This run uses the IHP SG13G2 PDK with a modified .lib file. The gates' delay, capacitance and power values were changed, so the results differ from those of the original IHP SG13G2. The other PDK files (.lef, .gds, wire RC) are unchanged.

<file path="src/rtl/fp16_accumulator_pkg.sv">
// Shared definitions for the FP16 accumulator and its adder.
// Contents: FP16 field widths, exponent bias, the reserved all-ones exponent,
// the exception-flag width and the accumulator FSM state encoding.
package fp16_accumulator_pkg;

    localparam int FP_W    = 16;
    localparam int EXP_W   = 5;
    localparam int FRAC_W  = 10;
    localparam int BIAS    = 15;
    localparam int EXP_MAX = 31;
    localparam int FLAG_W  = 5;

    typedef enum logic {
        ACCUM = 1'b0,
        HOLD  = 1'b1
    } fsm_state_t;

endpackage

</file>
<file path="src/rtl/fp16_accumulator_add.sv">
// fp16_add: single-cycle combinational FP16 adder, truncating toward zero.
// Ports:
//   a, b  - FP16 operands (denormals are treated as zero)
//   sum   - FP16 result; exact zero and underflow give +0
//   ovf   - result saturated to infinity, or an operand was already inf/NaN
module fp16_add
    import fp16_accumulator_pkg::*;
(
    input  logic [FP_W-1:0] a,
    input  logic [FP_W-1:0] b,
    output logic [FP_W-1:0] sum,
    output logic            ovf
);

    logic [FP_W-2:0]    mag_a, mag_b, big_mag, small_mag;
    logic               big_sign, small_sign;
    logic [FRAC_W:0]    m_big, m_small, aligned, shifted;
    logic [EXP_W-1:0]   e_big, e_small, diff;
    logic [FRAC_W+1:0]  raw;
    logic [3:0]         lead, lz;
    logic signed [6:0]  exp_n;
    logic [FRAC_W-1:0]  frac;

    // Zero exponent flushes the whole operand to zero before ordering, so a
    // denormal can never be picked as the larger operand.
    always_comb begin
        mag_a = (a[FP_W-2:FRAC_W] == '0) ? '0 : a[FP_W-2:0];
        mag_b = (b[FP_W-2:FRAC_W] == '0) ? '0 : b[FP_W-2:0];
        if (mag_a >= mag_b) begin
            big_mag    = mag_a;
            big_sign   = a[FP_W-1];
            small_mag  = mag_b;
            small_sign = b[FP_W-1];
        end else begin
            big_mag    = mag_b;
            big_sign   = b[FP_W-1];
            small_mag  = mag_a;
            small_sign = a[FP_W-1];
        end
        e_big   = big_mag[FP_W-2:FRAC_W];
        e_small = small_mag[FP_W-2:FRAC_W];
        m_big   = (e_big == '0)   ? '0 : {1'b1, big_mag[FRAC_W-1:0]};
        m_small = (e_small == '0) ? '0 : {1'b1, small_mag[FRAC_W-1:0]};
        diff    = e_big - e_small;
        aligned = (diff >= 5'd12) ? '0 : (m_small >> diff);
        if (big_sign == small_sign)
            raw = {1'b0, m_big} + {1'b0, aligned};
        else
            raw = {1'b0, m_big} - {1'b0, aligned};
    end

    // Leading-one detect over the 11-bit mantissa field; a carry into bit 11
    // is handled separately as a one-place right normalisation.
    always_comb begin
        lead = 4'd0;
        for (int i = 0; i <= FRAC_W; i++) begin
            if (raw[i])
                lead = i[3:0];
        end
        lz      = 4'd10 - lead;
        shifted = raw[FRAC_W:0] << lz;
        if (raw[FRAC_W+1]) begin
            exp_n = $signed({2'b00, e_big}) + 7'sd1;
            frac  = raw[FRAC_W:1];
        end else begin
            exp_n = $signed({2'b00, e_big}) - $signed({3'b000, lz});
            frac  = shifted[FRAC_W-1:0];
        end
    end

    // Result selection: an infinite operand dominates, then zero, then
    // exponent overflow/underflow, else the normalised value.
    always_comb begin
        sum = '0;
        ovf = 1'b0;
        if (b[FP_W-2:FRAC_W] == EXP_MAX[EXP_W-1:0]) begin
            sum = {b[FP_W-1], EXP_MAX[EXP_W-1:0], {FRAC_W{1'b0}}};
            ovf = 1'b1;
        end else if (a[FP_W-2:FRAC_W] == EXP_MAX[EXP_W-1:0]) begin
            sum = {a[FP_W-1], EXP_MAX[EXP_W-1:0], {FRAC_W{1'b0}}};
            ovf = 1'b1;
        end else if (raw == '0) begin
            sum = '0;
        end else if (exp_n >= 7'sd31) begin
            sum = {big_sign, EXP_MAX[EXP_W-1:0], {FRAC_W{1'b0}}};
            ovf = 1'b1;
        end else if (exp_n <= 7'sd0) begin
            sum = '0;
        end else begin
            sum = {big_sign, exp_n[EXP_W-1:0], frac};
        end
    end

endmodule

</file>
<file path="src/rtl/fp16_accumulator.sv">
// fp16_accumulator: sums a stream of FP16 products into one FP16 result per
// vector, with a valid/ready handshake on the result side.
// Ports:
//   clk, rst            - clock, synchronous active-high reset
//   in_valid/in_data    - product word and its presence strobe
//   in_flags            - multiplier exception flags for in_data
//   in_last             - final element of the vector
//   in_ready            - word accepted this cycle (high while accumulating)
//   out_valid/out_ready - result handshake
//   out_data            - FP16 sum, out_flags - OR of input flags
//   out_ovf             - sum saturated to infinity, out_count - element count
module fp16_accumulator
    import fp16_accumulator_pkg::*;
#(
    parameter int DWIDTH = 16,
    parameter int CNT_W  = 16
) (
    input  logic              clk,
    input  logic              rst,
    input  logic              in_valid,
    input  logic [DWIDTH-1:0] in_data,
    input  logic [FLAG_W-1:0] in_flags,
    input  logic              in_last,
    output logic              in_ready,
    output logic              out_valid,
    input  logic              out_ready,
    output logic [DWIDTH-1:0] out_data,
    output logic [FLAG_W-1:0] out_flags,
    output logic              out_ovf,
    output logic [CNT_W-1:0]  out_count
);

    fsm_state_t        state;
    logic [DWIDTH-1:0] acc, add_sum, acc_next;
    logic [FLAG_W-1:0] flags, flags_next;
    logic              ovf, add_ovf, ovf_next, accept;
    logic [CNT_W-1:0]  count, count_next;

    fp16_add u_add (
        .a   (acc),
        .b   (in_data),
        .sum (add_sum),
        .ovf (add_ovf)
    );

    assign in_ready = (state == ACCUM);
    assign accept   = in_ready & in_valid;

    // Once saturated the accumulator stays at its infinity until the vector
    // ends; the counter sticks at all-ones rather than wrapping.
    always_comb begin
        acc_next   = ovf ? acc : add_sum;
        ovf_next   = ovf | add_ovf;
        flags_next = flags | in_flags;
        count_next = (&count) ? count : count + 1'b1;
    end

    always_ff @(posedge clk) begin
        if (rst) begin
            state     <= ACCUM;
            acc       <= '0;
            flags     <= '0;
            ovf       <= 1'b0;
            count     <= '0;
            out_valid <= 1'b0;
            out_data  <= '0;
            out_flags <= '0;
            out_ovf   <= 1'b0;
            out_count <= '0;
        end else if (state == ACCUM) begin
            if (accept) begin
                acc   <= acc_next;
                flags <= flags_next;
                ovf   <= ovf_next;
                count <= count_next;
                if (in_last) begin
                    state     <= HOLD;
                    out_valid <= 1'b1;
                    out_data  <= acc_next;
                    out_flags <= flags_next;
                    out_ovf   <= ovf_next;
                    out_count <= count_next;
                end
            end
        end else begin
            if (out_ready) begin
                state     <= ACCUM;
                out_valid <= 1'b0;
                acc       <= '0;
                flags     <= '0;
                ovf       <= 1'b0;
                count     <= '0;
            end
        end
    end

endmodule

</file>
<file path="config.mk">
export PLATFORM = ihp-sg13g2
export DESIGN_NAME = fp16_accumulator
export DESIGN_NICKNAME = d
export VERILOG_FILES = /design/src/rtl/fp16_accumulator_pkg.sv /design/src/rtl/fp16_accumulator_add.sv /design/src/rtl/fp16_accumulator.sv
export SDC_FILE = /design/constraint.sdc
export NUM_CORES = 1
export LEC_CHECK = 0
export BUFFER_PORTS_ARGS = -buffer_cell sg13g2_buf_2
export CAP_MARGIN = 20
export CORE_MARGIN = 20
export CORE_UTILIZATION = 30
export DETAILED_ROUTE_END_ITERATION = 6
export LIB_FILES = /design/modified/sg13g2_stdcell_typ_1p20V_25C.lib
export MAX_ROUTING_LAYER = Metal4
export PLACE_DENSITY = 0.48
export SYNTH_ARGS = -nofsm -noshare
export SYNTH_HDL_FRONTEND = slang
export SYNTH_HIERARCHICAL = 1
export SYNTH_SLANG_ARGS = --single-unit
</file>
<file path="constraint.sdc">
create_clock -name clk -period 7.65 [get_ports clk]
set_clock_uncertainty 0.1 [all_clocks]
set_input_delay 1.53 -clock clk [delete_from_list [all_inputs] [get_ports clk]]
set_output_delay 1.53 -clock clk [all_outputs]
set_load 0.1 [all_outputs]
</file>
<file path="ihp-sg13g2_excerpts/config.mk">
# Excerpt of ihp-sg13g2/config.mk
# A value set with ?= is a default, which the design's own settings replace.
export DONT_USE_CELLS += \
sg13g2_lgcp_1 \
sg13g2_sighold \
sg13g2_slgcp_1 \
sg13g2_dfrbp_2
export IO_PLACER_V ?= Metal2
export IO_PLACER_H ?= Metal3
export MIN_ROUTING_LAYER    ?= Metal2
export MAX_ROUTING_LAYER    ?= Metal5
</file>
<file path="ihp-sg13g2_excerpts/tech.lef">
# Excerpt of ihp-sg13g2/lef/sg13g2_tech.lef
LAYER Metal1
  TYPE ROUTING ;
  DIRECTION HORIZONTAL ;
  PITCH 0.42 ;
  WIDTH 0.16 ;
END Metal1
LAYER Metal2
  TYPE ROUTING ;
  DIRECTION VERTICAL ;
  PITCH 0.48 ;
  WIDTH 0.20 ;
END Metal2
LAYER Metal3
  TYPE ROUTING ;
  DIRECTION HORIZONTAL ;
  PITCH 0.42 ;
  WIDTH 0.20 ;
END Metal3
LAYER Metal4
  TYPE ROUTING ;
  DIRECTION VERTICAL ;
  PITCH 0.48 ;
  WIDTH 0.20 ;
END Metal4
LAYER Metal5
  TYPE ROUTING ;
  DIRECTION HORIZONTAL ;
  PITCH 0.42 ;
  WIDTH 0.20 ;
END Metal5
# Excerpt of ihp-sg13g2/lef/sg13g2_stdcell.lef
SITE CoreSite
  CLASS CORE ;
  SIZE 0.48 BY 3.78 ;
END CoreSite
</file>
<file path="ihp-sg13g2_excerpts/setRC.tcl">
# Excerpt of ihp-sg13g2/setRC.tcl
# kohm/um and pF/um, for estimates until the routed wires are extracted.
set_layer_rc -layer Metal2 -resistance 2.53519E-03 -capacitance 1.69121E-04
set_layer_rc -layer Metal3 -resistance 1.54329E-03 -capacitance 1.82832E-04
set_layer_rc -layer Metal4 -resistance 6.31424E-04 -capacitance 1.66454E-04
set_layer_rc -layer Metal5 -resistance 6.84051E-04 -capacitance 8.57431E-05
set_wire_rc -signal -resistance 2.07259E-03 -capacitance 1.73072E-04
set_wire_rc -clock -resistance 2.48603E-03 -capacitance 1.44812E-04
</file>
<file path="ihp-sg13g2_excerpts/modified/cells.lib">
/* modified .lib: these are not the original PDK's values */
/* Excerpt of the modified library that the flow read. It holds, for a selection of cell families,
   the type with the most total area after synthesis (run 1). Some cells of the worst setup path
   after synthesis (run 1) are included. Some of that path's arcs have their delay table, with only
   the index points near the path's slews and loads. Where several tables fit an arc's edges, the
   slowest sets its delay; tables that set no delay on this path are left out. Further tables are
   examples, with their first few index points only. Everything else is left out. */
/* /design/modified/sg13g2_stdcell_typ_1p20V_25C.lib (modified) */
library (sg13g2_stdcell_typ_1p20V_25C) {
  delay_model : table_lookup;
  capacitive_load_unit (1,pf);
  leakage_power_unit : "1pW";
  time_unit : "1ns";
  voltage_unit : "1V";
  nom_voltage : 1.2;
  power_lut_template (POWER_7x7ds1) {
    variable_1 : input_transition_time;
    variable_2 : total_output_net_capacitance;
  }
  lu_table_template (TIMING_DELAY_7x7ds1) {
    variable_1 : input_net_transition;
    variable_2 : total_output_net_capacitance;
  }
  power_lut_template (passive_POWER_7x1ds1) {
    variable_1 : input_transition_time;
  }
  cell (sg13g2_a21o_1) {
    area : 12.7008;
    pin (X) {
      direction : "output";
      function : "((A1*A2)+B1)";
      timing () {
        related_pin : "B1";
        timing_sense : positive_unate;
        timing_type : combinational;
        when : "(A1 * !A2)";
        cell_fall (TIMING_DELAY_7x7ds1) {
          index_1 ("0.0186, 0.0966, 0.174, 0.3294");
          index_2 ("0.001, 0.0234, 0.039");
          values ( \
            "0.10907, 0.187251, 0.230748", \
            "0.148286, 0.226917, 0.270799", \
            "0.176851, 0.257321, 0.301436", \
            "0.218753, 0.302052, 0.346513" \
          );
        }
      }
    }
    pin (A1) {
      direction : "input";
      capacitance : 0.0025817;
      rise_capacitance : 0.00257448;
      fall_capacitance : 0.00258893;
    }
    pin (A2) {
      direction : "input";
      capacitance : 0.00266697;
      rise_capacitance : 0.00270882;
      fall_capacitance : 0.00262512;
    }
    pin (B1) {
      direction : "input";
      capacitance : 0.00250005;
      rise_capacitance : 0.00256116;
      fall_capacitance : 0.00243894;
    }
  }
  cell (sg13g2_a21oi_1) {
    area : 9.072;
    cell_leakage_power : 92.7264;
    pin (Y) {
      direction : "output";
      function : "!((A1*A2)+B1)";
      internal_power () {
        related_pin : "B1";
        rise_power (POWER_7x7ds1) {
          index_1 ("0.0186, 0.0966, 0.174");
          index_2 ("0.001, 0.0234");
          values ( \
            "0.00216068, 0.00259179", \
            "0.00210341, 0.00235201", \
            "0.00225179, 0.00227825" \
          );
        }
      }
    }
    pin (A1) {
      direction : "input";
      capacitance : 0.00286322;
      rise_capacitance : 0.00283662;
      fall_capacitance : 0.00288982;
    }
    pin (A2) {
      direction : "input";
      capacitance : 0.00289702;
      rise_capacitance : 0.00294103;
      fall_capacitance : 0.002853;
    }
    pin (B1) {
      direction : "input";
      capacitance : 0.00273438;
      rise_capacitance : 0.00280136;
      fall_capacitance : 0.0026674;
    }
  }
  cell (sg13g2_and2_1) {
    area : 9.072;
    cell_leakage_power : 77.0616;
    pin (X) {
      direction : "output";
      function : "(A*B)";
    }
    pin (A) {
      direction : "input";
      capacitance : 0.0032799;
      rise_capacitance : 0.00328224;
      fall_capacitance : 0.00327755;
    }
    pin (B) {
      direction : "input";
      capacitance : 0.00327159;
      rise_capacitance : 0.00334045;
      fall_capacitance : 0.00320273;
    }
  }
  cell (sg13g2_and4_1) {
    area : 14.5152;
    pin (X) {
      direction : "output";
      function : "(A*B*C*D)";
      timing () {
        related_pin : "A";
        timing_sense : positive_unate;
        timing_type : combinational;
        cell_fall (TIMING_DELAY_7x7ds1) {
          index_1 ("0.0186, 0.0966, 0.174");
          index_2 ("0.001, 0.0234");
          values ( \
            "0.0463881, 0.0879898", \
            "0.0724771, 0.115027", \
            "0.0890746, 0.133" \
          );
        }
      }
    }
    pin (A) {
      direction : "input";
      capacitance : 0.003057;
      rise_capacitance : 0.00303976;
      fall_capacitance : 0.00307425;
    }
    pin (B) {
      direction : "input";
      capacitance : 0.00321957;
      rise_capacitance : 0.00326404;
      fall_capacitance : 0.00317509;
    }
    pin (C) {
      direction : "input";
      capacitance : 0.00321364;
      rise_capacitance : 0.00327011;
      fall_capacitance : 0.00315716;
    }
    pin (D) {
      direction : "input";
      capacitance : 0.0032239;
      rise_capacitance : 0.00329256;
      fall_capacitance : 0.00315524;
    }
  }
  cell (sg13g2_buf_1) {
    area : 7.2576;
    cell_leakage_power : 79.4282;
    pin (X) {
      direction : "output";
      function : "A";
    }
    pin (A) {
      direction : "input";
      capacitance : 0.00226339;
      rise_capacitance : 0.00229273;
      fall_capacitance : 0.00223405;
    }
  }
  cell (sg13g2_buf_2) {
    area : 9.072;
    pin (X) {
      direction : "output";
      function : "A";
      timing () {
        related_pin : "A";
        timing_sense : positive_unate;
        timing_type : combinational;
        cell_rise (TIMING_DELAY_7x7ds1) {
          index_1 ("0.0966, 0.174");
          index_2 ("0.001, 0.0468");
          values ( \
            "0.0589103, 0.103775", \
            "0.0741718, 0.11997" \
          );
        }
      }
    }
    pin (A) {
      direction : "input";
      capacitance : 0.00261926;
      rise_capacitance : 0.002663;
      fall_capacitance : 0.00257552;
    }
  }
  cell (sg13g2_dfrbpq_1) {
    area : 48.9888;
    cell_leakage_power : 321.625;
    pin (Q) {
      direction : "output";
      function : "IQ";
      timing () {
        related_pin : "CLK";
        timing_sense : non_unate;
        timing_type : rising_edge;
        cell_rise (TIMING_DELAY_7x7ds1) {
          index_1 ("0.0186, 0.0966, 0.174");
          index_2 ("0.001, 0.0234, 0.039");
          values ( \
            "0.179759, 0.254789, 0.304603", \
            "0.222965, 0.298657, 0.348604", \
            "0.252485, 0.328037, 0.377972" \
          );
        }
      }
    }
    pin (CLK) {
      direction : "input";
      capacitance : 0.00301895;
      rise_capacitance : 0.00323659;
      fall_capacitance : 0.00276504;
      internal_power () {
        rise_power (passive_POWER_7x1ds1) {
          index_1 ("0.0186, 0.0966");
          values ( \
            "0.0113782, 0.0109803" \
          );
        }
      }
    }
    pin (D) {
      direction : "input";
      capacitance : 0.00154739;
      rise_capacitance : 0.00153639;
      fall_capacitance : 0.00155839;
    }
    pin (RESET_B) {
      direction : "input";
      capacitance : 0.00554446;
      rise_capacitance : 0.00555528;
      fall_capacitance : 0.00553543;
    }
    ff (IQ,IQN) {
      clear : "RESET_B'";
      clocked_on : "CLK";
      next_state : "D";
    }
  }
  cell (sg13g2_inv_1) {
    area : 5.4432;
    cell_leakage_power : 42.8422;
    pin (Y) {
      direction : "output";
      function : "!(A)";
      timing () {
        related_pin : "A";
        timing_sense : negative_unate;
        timing_type : combinational;
        cell_rise (TIMING_DELAY_7x7ds1) {
          index_1 ("0.0186, 0.0966, 0.174");
          index_2 ("0.001, 0.0234");
          values ( \
            "0.0203591, 0.0840479", \
            "0.0394351, 0.126105", \
            "0.0489647, 0.15942" \
          );
        }
      }
    }
    pin (A) {
      direction : "input";
      capacitance : 0.00283878;
      rise_capacitance : 0.00289001;
      fall_capacitance : 0.00278755;
    }
  }
  cell (sg13g2_mux2_1) {
    area : 18.144;
    cell_leakage_power : 209.388;
    pin (X) {
      direction : "output";
      function : "(!S*A0)+(S*A1)";
      timing () {
        related_pin : "A0";
        timing_sense : positive_unate;
        timing_type : combinational;
        cell_rise (TIMING_DELAY_7x7ds1) {
          index_1 ("0.0966, 0.174");
          index_2 ("0.001, 0.0234, 0.039");
          values ( \
            "0.128499, 0.208114, 0.258031", \
            "0.155616, 0.236233, 0.286311" \
          );
        }
      }
    }
    pin (A0) {
      direction : "input";
      capacitance : 0.00339227;
      rise_capacitance : 0.00344407;
      fall_capacitance : 0.00334046;
    }
    pin (A1) {
      direction : "input";
      capacitance : 0.00351922;
      rise_capacitance : 0.00357082;
      fall_capacitance : 0.00346763;
    }
    pin (S) {
      direction : "input";
      capacitance : 0.00616138;
      rise_capacitance : 0.00621784;
      fall_capacitance : 0.00610492;
    }
  }
  cell (sg13g2_nand2_1) {
    area : 7.2576;
    cell_leakage_power : 47.9349;
    pin (Y) {
      direction : "output";
      function : "!(A*B)";
    }
    pin (A) {
      direction : "input";
      capacitance : 0.00366513;
      rise_capacitance : 0.0037181;
      fall_capacitance : 0.00361216;
    }
    pin (B) {
      direction : "input";
      capacitance : 0.00378221;
      rise_capacitance : 0.00393196;
      fall_capacitance : 0.00363245;
    }
  }
  cell (sg13g2_nand4_1) {
    area : 10.8864;
    pin (Y) {
      direction : "output";
      function : "!(A*B*C*D)";
      timing () {
        related_pin : "C";
        timing_sense : negative_unate;
        timing_type : combinational;
        cell_fall (TIMING_DELAY_7x7ds1) {
          index_1 ("0.174, 0.3294");
          index_2 ("0.001, 0.0234");
          values ( \
            "0.0859341, 0.219219", \
            "0.104466, 0.251994" \
          );
        }
      }
    }
    pin (A) {
      direction : "input";
      capacitance : 0.00364621;
      rise_capacitance : 0.00368614;
      fall_capacitance : 0.00360627;
    }
    pin (B) {
      direction : "input";
      capacitance : 0.00382313;
      rise_capacitance : 0.00394586;
      fall_capacitance : 0.00370039;
    }
    pin (C) {
      direction : "input";
      capacitance : 0.00384692;
      rise_capacitance : 0.00398579;
      fall_capacitance : 0.00370804;
    }
    pin (D) {
      direction : "input";
      capacitance : 0.00380916;
      rise_capacitance : 0.00396401;
      fall_capacitance : 0.00365432;
    }
  }
  cell (sg13g2_nor2_1) {
    area : 7.2576;
    cell_leakage_power : 52.2418;
    pin (Y) {
      direction : "output";
      function : "!(A+B)";
      internal_power () {
        related_pin : "B";
        rise_power (POWER_7x7ds1) {
          index_1 ("0.0186, 0.0966, 0.174");
          index_2 ("0.001, 0.0234, 0.039");
          values ( \
            "0.00210409, 0.00249764, 0.0025", \
            "0.00202551, 0.00225905, 0.0022925", \
            "0.00217066, 0.00223821, 0.00225615" \
          );
        }
      }
    }
    pin (A) {
      direction : "input";
      capacitance : 0.00349678;
      rise_capacitance : 0.00346401;
      fall_capacitance : 0.00352956;
    }
    pin (B) {
      direction : "input";
      capacitance : 0.00335692;
      rise_capacitance : 0.00344169;
      fall_capacitance : 0.00327214;
    }
  }
  cell (sg13g2_nor4_2) {
    area : 21.7728;
    pin (Y) {
      direction : "output";
      function : "!(A+B+C+D)";
      timing () {
        related_pin : "C";
        timing_sense : negative_unate;
        timing_type : combinational;
        cell_rise (TIMING_DELAY_7x7ds1) {
          index_1 ("0.0186, 0.0966");
          index_2 ("0.001, 0.0468, 0.078");
          values ( \
            "0.0777662, 0.31153, 0.468306", \
            "0.0978902, 0.333735, 0.490985" \
          );
        }
      }
    }
    pin (A) {
      direction : "input";
      capacitance : 0.00662271;
      rise_capacitance : 0.0065462;
      fall_capacitance : 0.00669921;
    }
    pin (B) {
      direction : "input";
      capacitance : 0.00657473;
      rise_capacitance : 0.00655478;
      fall_capacitance : 0.00659467;
    }
    pin (C) {
      direction : "input";
      capacitance : 0.00652287;
      rise_capacitance : 0.00655517;
      fall_capacitance : 0.00649057;
    }
    pin (D) {
      direction : "input";
      capacitance : 0.00636407;
      rise_capacitance : 0.00657648;
      fall_capacitance : 0.00615165;
    }
  }
  cell (sg13g2_o21ai_1) {
    area : 9.072;
    cell_leakage_power : 102.578;
    pin (Y) {
      direction : "output";
      function : "!((A1+A2)*B1)";
      timing () {
        related_pin : "A1";
        timing_sense : negative_unate;
        timing_type : combinational;
        cell_rise (TIMING_DELAY_7x7ds1) {
          index_1 ("0.0186, 0.0966, 0.174");
          index_2 ("0.001, 0.0234, 0.039");
          values ( \
            "0.051468, 0.172193, 0.254858", \
            "0.0734182, 0.197145, 0.280027", \
            "0.0876907, 0.218499, 0.301685" \
          );
        }
      }
    }
    pin (A1) {
      direction : "input";
      capacitance : 0.0032704;
      rise_capacitance : 0.00336025;
      fall_capacitance : 0.00318055;
    }
    pin (A2) {
      direction : "input";
      capacitance : 0.00324038;
      rise_capacitance : 0.00342171;
      fall_capacitance : 0.00305905;
    }
    pin (B1) {
      direction : "input";
      capacitance : 0.00311334;
      rise_capacitance : 0.00320063;
      fall_capacitance : 0.00302605;
    }
  }
  cell (sg13g2_or2_1) {
    area : 9.072;
    cell_leakage_power : 72.3838;
    pin (X) {
      direction : "output";
      function : "(A+B)";
    }
    pin (A) {
      direction : "input";
      capacitance : 0.00311063;
      rise_capacitance : 0.00309872;
      fall_capacitance : 0.00312252;
    }
    pin (B) {
      direction : "input";
      capacitance : 0.00289437;
      rise_capacitance : 0.00295969;
      fall_capacitance : 0.00282904;
    }
  }
  cell (sg13g2_or4_1) {
    area : 14.5152;
    pin (X) {
      direction : "output";
      function : "(A+B+C+D)";
      timing () {
        related_pin : "C";
        timing_sense : positive_unate;
        timing_type : combinational;
        cell_fall (TIMING_DELAY_7x7ds1) {
          index_1 ("0.0186, 0.0966, 0.174");
          index_2 ("0.001, 0.0234, 0.039");
          values ( \
            "0.13299, 0.202302, 0.235738", \
            "0.153492, 0.223314, 0.256614", \
            "0.170585, 0.24109, 0.274431" \
          );
        }
      }
    }
    pin (A) {
      direction : "input";
      capacitance : 0.00326069;
      rise_capacitance : 0.00327729;
      fall_capacitance : 0.0032441;
    }
    pin (B) {
      direction : "input";
      capacitance : 0.00314641;
      rise_capacitance : 0.00319064;
      fall_capacitance : 0.0031022;
    }
    pin (C) {
      direction : "input";
      capacitance : 0.00310513;
      rise_capacitance : 0.00316937;
      fall_capacitance : 0.00304091;
    }
    pin (D) {
      direction : "input";
      capacitance : 0.00300169;
      rise_capacitance : 0.00313308;
      fall_capacitance : 0.00287029;
    }
  }
  cell (sg13g2_tiehi) {
    area : 7.2576;
    cell_leakage_power : 28.4524;
    pin (L_HI) {
      direction : "output";
      function : "1";
    }
  }
  cell (sg13g2_xnor2_1) {
    area : 14.5152;
    cell_leakage_power : 140.232;
    pin (Y) {
      direction : "output";
      function : "!(A^B)";
      timing () {
        related_pin : "A";
        timing_sense : non_unate;
        timing_type : combinational;
        cell_rise (TIMING_DELAY_7x7ds1) {
          index_1 ("0.0186, 0.0966");
          index_2 ("0.001, 0.0234");
          values ( \
            "0.0402531, 0.137947", \
            "0.060634, 0.161751" \
          );
        }
      }
    }
    pin (A) {
      direction : "input";
      capacitance : 0.0062964;
      rise_capacitance : 0.00633358;
      fall_capacitance : 0.00625923;
    }
    pin (B) {
      direction : "input";
      capacitance : 0.00569891;
      rise_capacitance : 0.00572276;
      fall_capacitance : 0.00567505;
    }
  }
}
</file>
The following results are with the modified .lib, not the original.
After elaboration in Yosys (flattened, before gate mapping)
Cells that the tools add are included.
{"block": "classes", "addsub": 7, "multipliers": 0, "eq_ne": 4, "n_mux": 51, "n_bitwise": 4, "n_reduce_logical": 11, "div": 0, "shifts": 2, "magnitude_cmp": 4}
{"op": "two-way mux 16 bit", "n": 12}
{"op": "two-way mux 15 bit", "n": 4}
{"op": "two-way mux 11 bit", "n": 3}
{"op": "logical NOT 5 bit", "n": 4}
{"op": "two-way mux 1 bit", "n": 17}
{"op": "adder 16 x 1 -> 16 bit, second input constant", "n": 1}
{"op": "AND reduction 16 bit", "n": 1}
{"op": ">= comparator 15 bit", "n": 1}
{"op": "two-way mux 5 bit", "n": 3}
{"op": "adder 11 x 11 -> 12 bit", "n": 1}
{"op": "logical NOT 12 bit", "n": 1}
{"op": "two-way mux 12 bit", "n": 1}
{"op": "two-way mux 3 bit", "n": 4}
{"op": "two-way mux 4 bit", "n": 3}
{"op": "subtractor 11 x 11 -> 12 bit", "n": 1}
{"op": "left shift 11 x 4 -> 10 bit", "n": 1}
{"op": "right shift 11 x 5 -> 11 bit", "n": 1}
{"op": "== test 5 bit, second input constant", "n": 2}
{"op": "two-way mux 10 bit", "n": 1}
{"op": ">= comparator 7 x 6 -> 1 bit, second input constant", "n": 1}
{"op": "<= comparator 7 x 1 -> 1 bit, second input constant", "n": 1}
{"op": "two-way mux 7 bit", "n": 1}
{"op": "adder 5 x 1 -> 6 bit, second input constant", "n": 1}
{"op": "AND reduction 3 bit", "n": 2}
{"op": "13 further kinds", "n": 15}
{"block": "word_totals", "regBits": 78, "ramBits": 0, "memories": 0, "romBits": 0, "latch_bits": 0, "inputBits": 26}

Logic depth before layout (Yosys ltp)
Gate-level depths: netlist (run 1).
{"block": "logic_depth", "word_depth": 32, "mapped_depth": 40, "ltp_nobuf": 27}

Cells and area by module
Netlist (run 1), hierarchy kept.
{"module": "fp16_add", "instances": 1, "cells_per_inst": 1013, "area_per_inst_um2": 10215.8, "seq_area_each_um2": 0.0}
{"module": "fp16_accumulator", "instances": 1, "cells_per_inst": 436, "area_per_inst_um2": 7070.6, "seq_area_each_um2": 3821.1}

Worst setup path after synthesis (run 1)
No wires, ideal clock.
{"block": "synth_timing", "path_kind": "input -> register", "startpoint": "input in_data[10]", "endpoint": "register out_data[9]", "t_arrival_ns": 5.843, "slack_ns": 1.561, "path_stages": 30, "required_ns": 7.404, "cell_sequence": "buf_4 or3_1 nor2_2 a221oi_1 a21o_1 nor4_2 nor2_1 mux2_1 a221oi_1 a21oi_2 a221oi_1 buf_2 nand2_2 mux2_1 a221oi_1 o21ai_1 a21o_1 a221oi_1 nand4_1 a221oi_1 a221oi_1 or4_1 and4_1 nor4_2 nor4_1 buf_4 nor4_2 mux2_1 nor2_1 nor3_1"}
{"block": "synth_via", "elab_chain_len": 30, "word_cells_on_any_way": 45, "classes_between": "add/sub (6); order compare (4); eq/ne (2); shift (2); mux (27); reduce/logical (4)"}
{"item": "start, declared", "line_no": "fp16_accumulator.sv:21", "text": "input logic [DWIDTH-1:0] in_data,"}
{"item": "parallel branches: the longest is 28 deep, another holds >= comparator 15 bit"}
{"item": "two-way mux 16 bit (*)", "line_no": "fp16_accumulator_add.sv:76", "text": "if (b[FP_W-2:FRAC_W] == EXP_MAX[EXP_W-1:0]) begin"}
{"item": "net add_sum[9]", "line_no": "fp16_accumulator.sv:34", "text": "logic [DWIDTH-1:0] acc, add_sum, acc_next;"}
{"item": "two-way mux 16 bit (*)", "line_no": "fp16_accumulator.sv:52", "text": "acc_next = ovf ? acc : add_sum;"}
{"item": "end signal, assigned", "line_no": "fp16_accumulator.sv:79", "text": "out_data <= acc_next;"}
{"item": "end, declared", "line_no": "fp16_accumulator.sv:27", "text": "output logic [DWIDTH-1:0] out_data,"}
Mark *: on every way through the listed nets, which the timed path passes.
A chain may end at the register's enable or synchronous reset.

Final worst setup path (run 1)
{"block": "layout_timing", "startpoint": "input in_data[10]", "endpoint": "register out_data[15]"}
Same word-level chain as after synthesis.

Cells and area after synthesis (run 1), for the excerpt's cell types
{"cell": "dfrbpq_1", "n": 78, "total_area_um2": 3821.1}
{"cell": "nor2_1", "n": 170, "total_area_um2": 1233.8}
{"cell": "a21oi_1", "n": 126, "total_area_um2": 1143.1}
{"cell": "o21ai_1", "n": 126, "total_area_um2": 1143.1}
{"cell": "nand2_1", "n": 152, "total_area_um2": 1103.2}
{"cell": "mux2_1", "n": 52, "total_area_um2": 943.5}
{"cell": "buf_1", "n": 104, "total_area_um2": 754.8}
{"cell": "nand4_1", "n": 37, "total_area_um2": 402.8}
{"cell": "and2_1", "n": 40, "total_area_um2": 362.9}
{"cell": "xnor2_1", "n": 25, "total_area_um2": 362.9}
{"cell": "a21o_1", "n": 27, "total_area_um2": 342.9}
{"cell": "nor4_2", "n": 10, "total_area_um2": 217.7}
{"cell": "or2_1", "n": 23, "total_area_um2": 208.7}
{"cell": "inv_1", "n": 36, "total_area_um2": 196.0}
{"cell": "and4_1", "n": 12, "total_area_um2": 174.2}
{"cell": "or4_1", "n": 10, "total_area_um2": 145.2}
{"cell": "buf_2", "n": 11, "total_area_um2": 99.8}
{"cell": "tiehi", "n": 1, "total_area_um2": 7.3}
{"cell": "other types (21)", "n": 409, "total_area_um2": 4623.7}
{"cell": "all cells", "n": 1449, "total_area_um2": 17286.4}

Slew, load and delay along the worst setup path after synthesis (run 1)
No wires, ideal clock.
{"block": "synth_path_start", "path_kind": "input -> register", "port_arrival_ns": 1.5300}
{"cell": "buf_4", "pins": "A to X", "edges": "fall to fall", "input_transition_ns": 0.0000, "output_load_pF": 0.0179, "cell_delay_ns": 0.0411}
{"cell": "or3_1", "pins": "A to X", "edges": "fall to fall", "input_transition_ns": 0.0177, "output_load_pF": 0.0154, "cell_delay_ns": 0.1448}
{"cell": "nor2_2", "pins": "B to Y", "edges": "fall to rise", "input_transition_ns": 0.0572, "output_load_pF": 0.0297, "cell_delay_ns": 0.1146}
{"cell": "a221oi_1", "pins": "C1 to Y", "edges": "rise to fall", "input_transition_ns": 0.1200, "output_load_pF": 0.0051, "cell_delay_ns": 0.0834}
{"cell": "a21o_1", "pins": "B1 to X", "edges": "fall to fall", "input_transition_ns": 0.1114, "output_load_pF": 0.0100, "cell_delay_ns": 0.1854}
{"cell": "nor4_2", "pins": "C to Y", "edges": "fall to rise", "input_transition_ns": 0.0591, "output_load_pF": 0.0326, "cell_delay_ns": 0.2504}
{"cell": "nor2_1", "pins": "B to Y", "edges": "rise to fall", "input_transition_ns": 0.2804, "output_load_pF": 0.0087, "cell_delay_ns": 0.0911}
{"cell": "mux2_1", "pins": "S to X", "edges": "fall to fall", "input_transition_ns": 0.0677, "output_load_pF": 0.0028, "cell_delay_ns": 0.1513}
{"cell": "a221oi_1", "pins": "A2 to Y", "edges": "fall to rise", "input_transition_ns": 0.0428, "output_load_pF": 0.0123, "cell_delay_ns": 0.2766}
{"cell": "a21oi_2", "pins": "A2 to Y", "edges": "rise to fall", "input_transition_ns": 0.2675, "output_load_pF": 0.0060, "cell_delay_ns": 0.1411}
{"cell": "a221oi_1", "pins": "B2 to Y", "edges": "fall to rise", "input_transition_ns": 0.0810, "output_load_pF": 0.0027, "cell_delay_ns": 0.1759}
{"cell": "buf_2", "pins": "A to X", "edges": "rise to rise", "input_transition_ns": 0.1280, "output_load_pF": 0.0244, "cell_delay_ns": 0.0882}
{"cell": "[... 6 more ...]"}
{"cell": "nand4_1", "pins": "C to Y", "edges": "rise to fall", "input_transition_ns": 0.2444, "output_load_pF": 0.0224, "cell_delay_ns": 0.2276}
{"cell": "a221oi_1", "pins": "B1 to Y", "edges": "fall to rise", "input_transition_ns": 0.1994, "output_load_pF": 0.0102, "cell_delay_ns": 0.2836}
{"cell": "a221oi_1", "pins": "C1 to Y", "edges": "rise to fall", "input_transition_ns": 0.2376, "output_load_pF": 0.0030, "cell_delay_ns": 0.0981}
{"cell": "or4_1", "pins": "C to X", "edges": "fall to fall", "input_transition_ns": 0.0884, "output_load_pF": 0.0137, "cell_delay_ns": 0.1908}
{"cell": "and4_1", "pins": "A to X", "edges": "fall to fall", "input_transition_ns": 0.0609, "output_load_pF": 0.0067, "cell_delay_ns": 0.0712}
{"cell": "nor4_2", "pins": "A to Y", "edges": "fall to rise", "input_transition_ns": 0.0257, "output_load_pF": 0.0093, "cell_delay_ns": 0.1388}
{"cell": "nor4_1", "pins": "B to Y", "edges": "rise to fall", "input_transition_ns": 0.1202, "output_load_pF": 0.0036, "cell_delay_ns": 0.0656}
{"cell": "buf_4", "pins": "A to X", "edges": "fall to fall", "input_transition_ns": 0.0410, "output_load_pF": 0.0625, "cell_delay_ns": 0.0731}
{"cell": "nor4_2", "pins": "B to Y", "edges": "fall to rise", "input_transition_ns": 0.0387, "output_load_pF": 0.0072, "cell_delay_ns": 0.1275}
{"cell": "mux2_1", "pins": "A0 to X", "edges": "rise to rise", "input_transition_ns": 0.1083, "output_load_pF": 0.0034, "cell_delay_ns": 0.1413}
{"cell": "nor2_1", "pins": "B to Y", "edges": "rise to fall", "input_transition_ns": 0.0426, "output_load_pF": 0.0032, "cell_delay_ns": 0.0293}
{"cell": "nor3_1", "pins": "C to Y", "edges": "fall to rise", "input_transition_ns": 0.0299, "output_load_pF": 0.0015, "cell_delay_ns": 0.0539}
{"block": "synth_capture", "t_arrival_ns": 5.8430, "required_ns": 7.4037, "slack_ns": 1.5607}

The following results are with the modified .lib, not the original.
==> metrics.txt, run 1 <==
H-tree depth=4; diode count=0; CTS max path bufs=2; synthesis-to-finish area growth=9.908%; initial antenna violation count=0; final wirelength=48.61 mm; leakage power total=1207 nW; Worst Hold Class=reg -> reg; Iteration-0 DRC Markers=911; Inst Count DP=around 1600; Critical-path top delay cell=a221oi_1; Placed Area=18180 um^2; Sw Ratio=0.5484; non-filler instance count after layout=1609; failing checks=fanout limit; dpl hpwl=39.91 mm; vias in the first global route=11070; Die Wd=~280 um; vias per cell=6.835; final hold slack=0.1872 ns; Ports=66; Post-Route Setup TNS=0 ns; Sw Pwr=about 2.2 mW; worst-margin pin slew=0.6167 ns; max-slew violations=0; core area=approximately 56000 um^2; commonest cells after routing, fill and taps aside=nor2_1 (170), nand2_1 (152), buf_1 (128), o21ai_1 (126), a21oi_1 (126); Final Hold Viols=0; total congestion overflow=0; Clk pwr share=0.101; WL/cell=a little over 30 um; CP max FO=8; max-fanout violation count=1; CP max stage delay=0.32 ns; PwrDens=209.9 nW/um^2; DRC Markers=0; Seq/Total Area, Yosys=0.2210; CP delay by family, top=compound AO/OA/AOI/OAI gates; final instance area=19000 um^2; internal power=1.800 mW; TAP cells=0; Total Die Area=about 78000 um^2; CP Buf/Inv Count=7; worst skew pair latency=0.18 ns; Top cell by count, worst path=a221oi_1; final setup violation count=0; Fmax=0.1402 GHz; Clock Sinks=78; CP Class=in -> reg; RSZ-0062 raised after global routing=false; Startpoint Class=primary input; part of the cycle the worst path needs=0.9322; die height=280.1 um; first-pass GRT wire length=73.99 mm; Critical Path AT=slightly above 7 ns; share of post-route cells with drive strength above 1=0.07458; All-Layer GR Usage=0.1104; largest net degree at the start of global routing=17; hold_buf cts=0; number of synthesized register bits=78; max-cap viol count=0; status=finished with violations; Synth warnings=4; post-synthesis instance total=1449; DR pass1 iterations=5; Root Buffer=buf_8; CTS tree=done; sequential power share=0.172; Mapped Area=17290 um^2; via count=~11000; fin nets=between 1500 and 2000; Worst VDD drop=~6300 uV; CP required=7.59 ns; TritonCTS Buffers=17; Avg Inst Size Synth=11.93 um^2; Worst-path clk slew=0.02 ns; antenna violation net count after detailed routing=0; Worst setup EP type=register; Initial Util=0.3080; Gate power share=0.727; gpl congestion=0.6873; Port Buffers=65; total power=around 4.0 mW; commonest non-fill, non-tap cell in the layout=nor2_1; Min Clock Period, post-route=7.131 ns; Max transition margin=0.7541; Yosys cell types=39; number of fill cells=3879; FP Rows=62
[routing by layer]
metal | track usage | vias to the layer above | wire (um)
Metal4 | 0.001813 | 0 | 2200
Metal3 | 0.1416 | 374 | 23840
Metal5 | - | - | 0
Metal1 | - | 5477 | -
Metal2 | 0.1798 | 5147 | 22570
[sequential cells by signal (all words and copies together), names as in the netlist]
name / cells
acc: 16
state: 1
out_data: 16
flags: 5
out_flags: 5
ovf: 1
out_valid: 1
count: 16
out_ovf: 1
out_count: 16
[power by group through the flow]
stage | combinational, mW | clock (mW) | sequential, mW
CTS | 2.84 | 0.411 | 0.686
finish | 2.90 | 0.404 | 0.685
global route | 3.19 | 0.426 | 0.690
floorplan | 2.06 | 0 | 0.757
detailed placement | 2.81 | 0 | 0.689
global placement | 2.85 | 0 | 0.688
[worst register-to-register path: cells and delay by family, from the launching register on]
| family | cells | stage delay, ns |
|---|---|---|
| xor+xnor | 1 | 0.13 |
| buf+inv | 6 | 0.78 |
| flops | 1 | 0.31 |
| simple gates | 12 | 1.78 |
| compound gates | 10 | 2.31 |
| mux | 4 | 0.74 |
[cells by family after synthesis]
| family | after synthesis | share of synthesized area |
|---|---|---|
| multiplexers | 55 | 0.06119 |
| XOR/XNOR | 35 | 0.02939 |
| other | 1 | 0.0004198 |
| AND/OR/NAND/NOR | 747 | 0.3919 |
| buffers and inverters | 168 | 0.07830 |
| flip-flops | 78 | 0.2210 |
| AO/OA/AOI/OAI | 365 | 0.2177 |
[cells in the mapped netlist]
cell type  number  area share
nor2_1        170       0.071
nand2_1       152       0.064
a21oi_1       126       0.066
o21ai_1       126       0.066
buf_1         104       0.044
nor3_1         83       0.044
dfrbpq_1       78        0.22
nand3_1        68       0.036
mux2_1         52       0.055
a221oi_1       44       0.037
and2_1         40       0.021
nand4_1        37       0.023
inv_1          36       0.011
nand2b_1       32       0.017
a22oi_1        31       0.019
nor4_1         31       0.020
a21o_1         27       0.020
nor2b_1        25       0.013
xnor2_1        25       0.021
or2_1          23       0.012
and3_1         20       0.015
or3_1          13      0.0096
and4_1         12       0.010
buf_2          11      0.0058
a21oi_2        10      0.0084
nor4_2         10       0.013
or4_1          10      0.0084
xor2_1         10      0.0084
buf_4           9      0.0076
nand3b_1        8      0.0059
buf_8           7      0.0096
nor3_2          7      0.0066
mux4_1          3      0.0066
nand2_2         3      0.0019
nor2_2          2      0.0013
a21o_2          1     0.00084
and3_2          1     0.00073
inv_2           1     0.00042
tiehi           1     0.00042
[layout make-up]
type	instances	area, um^2	area share
clock buffer	17	749.3	0.03944
clock inverter	2	10.89	0.0005730
inverter	37	203.2	0.01070
multi-input combinational	1202	12110	0.6375
sequential	78	3821	0.2011
tie	78	566.1	0.02979
timing repair buffer	195	1537	0.08088
[stage by stage]
stage | util | setup WS, ns
2_1_floorplan | - | 1.561
3_3_place_gp | 0.3238 | 0.2964
3_5_place_dp | 0.3238 | 0.1472
4_1_cts | 0.3374 | 0.3383
5_1_grt | 0.3385 | 0.03241
6_report | 0.3385 | 0.5186
[repair_timing]
item                                    in CTS  in global routing
endpoints found under the setup margin       0                 20
setup buffers                                0                  7
gates resized for setup                      0                  1
[worst paths after layout]
| check | start | endpoint | slack [ns] | cells past startpoint |
|---|---|---|---|---|
| worst max-delay path | in_data[10] | out_data[15] | 0.52 | 34 |
| worst min-delay path | out_count[12] | out_count[12] | 0.19 | 2 |
| worst max register to register | acc[10] | out_data[15] | 1.35 | 33 |
| worst min register to register | out_count[12] | out_count[12] | 0.19 | 2 |
Power figures use the tool's default switching activity.
==> run 2, diff against run 1 <==
Settings changed: CORE_UTILIZATION 30 to 52, PLACE_DENSITY 0.48 to 0.73.
The following results are with the modified .lib, not the original.
==> run 2 against run 1 <==
The flow still finishes with violations (fanout limit). First-iteration DRC count is 7.6% higher. Critical path depth decreased by 3. Clock power about the same. Sequential cell count did not move. Via count up 2.8%. Critical endpoint is now out_data[7]. Power is 0.52% lower. Die area fell by 37%. Fmax fell by 1.1%. Register-to-register slack worse by 0.08 ns. Largest cell class unchanged. Hold slack better by 0.0058 ns. Final area decreased by 0.14%. Largest power group unchanged.
==> metrics.txt, run 2 (synthesis results as in run 1) <==
Worst Hold End=out_count[12]; FP Rows=47; Inst Count DP=1580; R2R depth=29; largest net degree at the start of global routing=17; DRC Markers=0; Worst Hold Class=reg -> reg; Max transition margin=0.8034; via count=11310; All-Layer GR Usage=0.1615; Post-Route Setup TNS=0 ns; WL/cell=approximately 27 um; max-cap viol count=0; TAP cells=0; Placed Area=18160 um^2; vias in the first global route=10860; Initial Util=0.5349; core area=32320 um^2; commonest non-fill, non-tap cell in the layout=nor2_1; TritonCTS Buffers=17; Die Wd=222.3 um; R2R Path End=out_data[7]; Ports=66; Worst setup EP type=register; share of post-route cells with drive strength above 1=0.07539; part of the cycle the worst path needs=0.9423; non-filler instance count after layout=1605; Root Buffer=buf_8; DR pass1 iterations=5; total congestion overflow=0; initial antenna violation count=0; gpl congestion=0.7013; status=finished with violations; CP Class=in -> reg; CP required=7.59 ns; first-pass GRT wire length=a little under 70 mm; worst skew pair latency=0.18 ns; CTS tree=done; Fmax=0.1387 GHz; Critical-path top delay cell=a221oi_1; worst slack at placement=roughly 0.18 ns; Crit Reg-Reg Startpoint=acc[10]; CTS max path bufs=2; diode count=0; final instance area=18970 um^2; Hold Crit Start=out_count[12]; Worst Setup Slack, final=0.4413 ns; worst hold stages=2; RSZ-0062 raised after global routing=false; CP max stage delay=around 0.40 ns; commonest cells after routing, fill and taps aside=nor2_1 (170), nand2_1 (152), o21ai_1 (126), a21oi_1 (126), buf_1 (123); Min Clock Period, post-route=between 7 and 8 ns; PwrDens=209.1 nW/um^2; H-tree depth=4; synthesis-to-finish area growth=9.750%; antenna violation net count after detailed routing=0; Reg2Reg Setup Slack=about 1.3 ns; Startpoint Class=primary input; Clock Sinks=78; Worst-path clk slew=0.02 ns; max-fanout violation count=1; worst-margin pin slew=0.4929 ns; leakage power total=between 400 and 500 nW; fin nets=1631; vias per cell=around 7.0; total power=between 3 and 4 mW; failing checks=fanout limit; dpl hpwl=35.37 mm; final hold slack=0.1929 ns; die height=222.3 um; max-slew violations=0; Critical Path AT=slightly above 7 ns; Worst VDD drop=7371 uV; final setup violation count=0; Final Core Density=0.5870; Port Buffers=65; Total Die Area=49430 um^2; Iteration-0 DRC Markers=980; final wirelength=about 44 mm; CP max FO=8; Final Hold Viols=0
-- run 2: per-layer routing --
layer | global-route usage | vias to the layer above | wire (um)
Metal1 | - | 5466 | -
Metal2 | 0.2725 | 5214 | 19810
Metal3 | 0.1987 | 626 | 20940
Metal4 | 0.002965 | 0 | 3314
Metal5 | - | - | 0
-- run 2: timing repair --
action	in CTS	in global routing
endpoints found under the setup margin	0	20
gates resized for setup	0	1
hold buffers	0	0
setup buffers	0	6
-- run 2: final cells by class --
type                            count  area, um^2
Clock buffer                       17       749.3
Multi-Input combinational cell   1202       12110
Fill cell                        1890       13350
Clock inverter                      2       10.89
Timing Repair Buffer              191        1510
Tie cell                           78       566.1
Sequential cell                    78        3821
Inverter                           37       203.2
-- run 2: worst max-delay path by stage --
| stage | from | to | slack, ns | cells past startpoint |
|---|---|---|---|---|
| 2_1_floorplan | in_data[10] | out_data[9] | 1.56 | 30 |
| 3_3_place_gp | in_data[13] | out_data[7] | 0.32 | 32 |
| 3_5_place_dp | in_data[13] | out_data[7] | 0.18 | 32 |
| 4_1_cts | in_data[13] | out_data[7] | 0.35 | 32 |
| 5_1_grt | in_data[10] | out_data[7] | 0.0007 | 31 |
| 6_report | in_data[10] | out_data[7] | 0.44 | 31 |
-- run 2: where the power goes --
group,internal (mW),switching (mW)
combinational,0.881,2.00
sequential,0.649,0.0380
clock,0.264,0.136
total,1.79,2.17
-- run 2: worst max-delay path, delay by kind of cell --
family	cells	cell delay (ns)
xor+xnor	1	0.19
simple gates	11	1.36
mux	2	0.39
buf+inv	4	0.50
compound gates	13	3.18
==> run 3, diff against run 2 <==
Settings changed: PLACE_DENSITY 0.73 to default, PLACE_DENSITY_LB_ADDON from default to 0.05.
The following results are with the modified .lib, not the original.
==> run 3 against run 2 <==
The flow still finishes with violations (fanout limit). Critical path type unchanged. Via count down 2.1%. Hold slack worse by 0.0043 ns. Clock-buffer cell count unchanged. Critical path depth up 1. Worst setup slack worse by 0.073 ns. Sequential power about the same. Non-clock buffer count down 3. Sequential cell count unchanged. Wire length up 0.34%.
==> metrics.txt, run 3 (synthesis results as in run 1) <==
status=finished with violations; failing checks=fanout limit; Iteration-0 DRC Markers=792; FP Rows=47; Post-Route Setup TNS=0 ns; All-Layer GR Usage=0.1648; fin nets=1628; CTS tree=done; vias in the first global route=10900; die height=222.3 um; core area=32320 um^2; Metal4 wire length=2.440 mm; max-slew violations=0; wl on Metal2=between 20 and 25 mm; vias per cell=6.909; via count=about 11000; Total Die Area=just under 50000 um^2; Critical-path top delay cell=a221oi_1; Root Buffer=buf_8; CP max FO=8; DR pass1 iterations=5; CP max stage delay=0.38 ns; max-fanout violation count=1; R2R Path End=out_data[8]; DRC Markers=0; CP Class=in -> reg; worst hold stages=2; Startpoint Class=primary input; Critical Path AT=7.21 ns; Metal3 wire len=around 21 mm; Worst-path clk slew=0.02 ns; final setup violation count=0; gpl congestion=0.6641; Port Buffers=65; Top cell by count, worst path=a221oi_1; PwrDens=~210 nW/um^2; total congestion overflow=0; Placed Area=18150 um^2; Worst Hold Class=reg -> reg; worst-margin pin slew=0.5638 ns; Crit Reg-Reg Startpoint=acc[11]; worst skew pair latency=0.17 ns; number of fill cells=~1900; commonest non-fill, non-tap cell in the layout=nor2_1; hold_buf cts=0; final wirelength=roughly 44 mm; Worst Hold End=out_count[12]; first-pass GRT wire length=slightly above 70 mm; diode count=0; Worst VDD drop=around 2800 uV; Reg2Reg Setup Slack=1.24 ns; Initial Util=0.5349; max-cap viol count=0; WL/cell=27.60 um; largest net degree at the start of global routing=17; leakage power total=491.0 nW; synthesis-to-finish area growth=9.614%; final instance area=roughly 19000 um^2; DR top layer=Metal4; CTS max path bufs=2; share of post-route cells with drive strength above 1=0.07491; Hold Crit Start=out_count[12]; Worst setup EP type=register; initial antenna violation count=0; TritonCTS Buffers=17; antenna violation net count after detailed routing=0; Max transition margin=0.7752; Ports=66; H-tree depth=4; Fmax=0.1373 GHz; part of the cycle the worst path needs=0.9518; Final Hold Viols=0; TAP cells=0; commonest cells after routing, fill and taps aside=nor2_1 (170), nand2_1 (152), o21ai_1 (126), a21oi_1 (126), buf_1 (121); Clock Sinks=between 70 and 80; CP required=roughly 7.6 ns; Min Clock Period, post-route=between 7 and 8 ns; R2R depth=30; dpl hpwl=35.79 mm; Die Wd=around 220 um
[run 3: area by class of cell]
cell class              count  area, um^2  area share
tie cells                  78       566.1     0.02987
multi-input cells        1202       12110      0.6392
flip-flops and latches     78        3821      0.2016
clock inverters             2       10.89   0.0005745
inverters                  37       203.2     0.01072
clock buffers              17       749.3     0.03954
repair buffers            188        1486     0.07842
[run 3: metrics by stage]
stage | power, mW | utilization | setup slack [ns] | cells | hold WS [ns]
2_1_floorplan | 2.819 | - | 1.561 | 1526 | 0.2044
3_3_place_gp | 3.464 | 0.5616 | 0.3217 | 1579 | 0.1812
3_5_place_dp | 3.470 | 0.5616 | 0.1803 | 1579 | 0.1854
4_1_cts | 3.894 | 0.5851 | 0.3374 | 1598 | 0.1905
5_1_grt | 4.253 | 0.5863 | -0.01469 | 1602 | 0.2090
6_report | 3.976 | 0.5863 | 0.3687 | 1602 | 0.1887
[run 3: what timing repair did]
action | in CTS | in global routing
setup buffers | 0 | 4
setup endpoints to repair | 0 | 19
resized for setup | 0 | 1
[run 3: how the worst max path moves through the flow]
stage	startpoint	end	slack, ns	cells after the start
6_report	in_data[11]	out_data[8]	0.37	32
5_1_grt	in_data[10]	out_data[8]	-0.01	33
3_3_place_gp	in_data[13]	out_data[15]	0.32	33
3_5_place_dp	in_data[13]	out_data[8]	0.18	32
4_1_cts	in_data[13]	out_data[8]	0.34	32
2_1_floorplan	in_data[10]	out_data[9]	1.56	30
[run 3: worst max-delay path: cells and delay by family]
| kind | cells | cell delay [ns] |
|---|---|---|
| simple gates | 10 | 1.54 |
| xor+xnor | 1 | 0.23 |
| compound gates | 13 | 2.86 |
| mux | 2 | 0.36 |
| buf+inv | 6 | 0.67 |
[run 3: power by group]
group	internal [mW]	switching, mW	total, mW
combinational	0.877	2.01	2.89
sequential	0.649	0.0393	0.689
clock	0.264	0.135	0.400
[run 3: layer usage]
layer | GRT usage | up-vias
Metal1 | - | 5470
Metal2 | 0.2765 | 5091
Metal3 | 0.2053 | 508
Metal4 | 0.001438 | 0
Metal5 | - | -
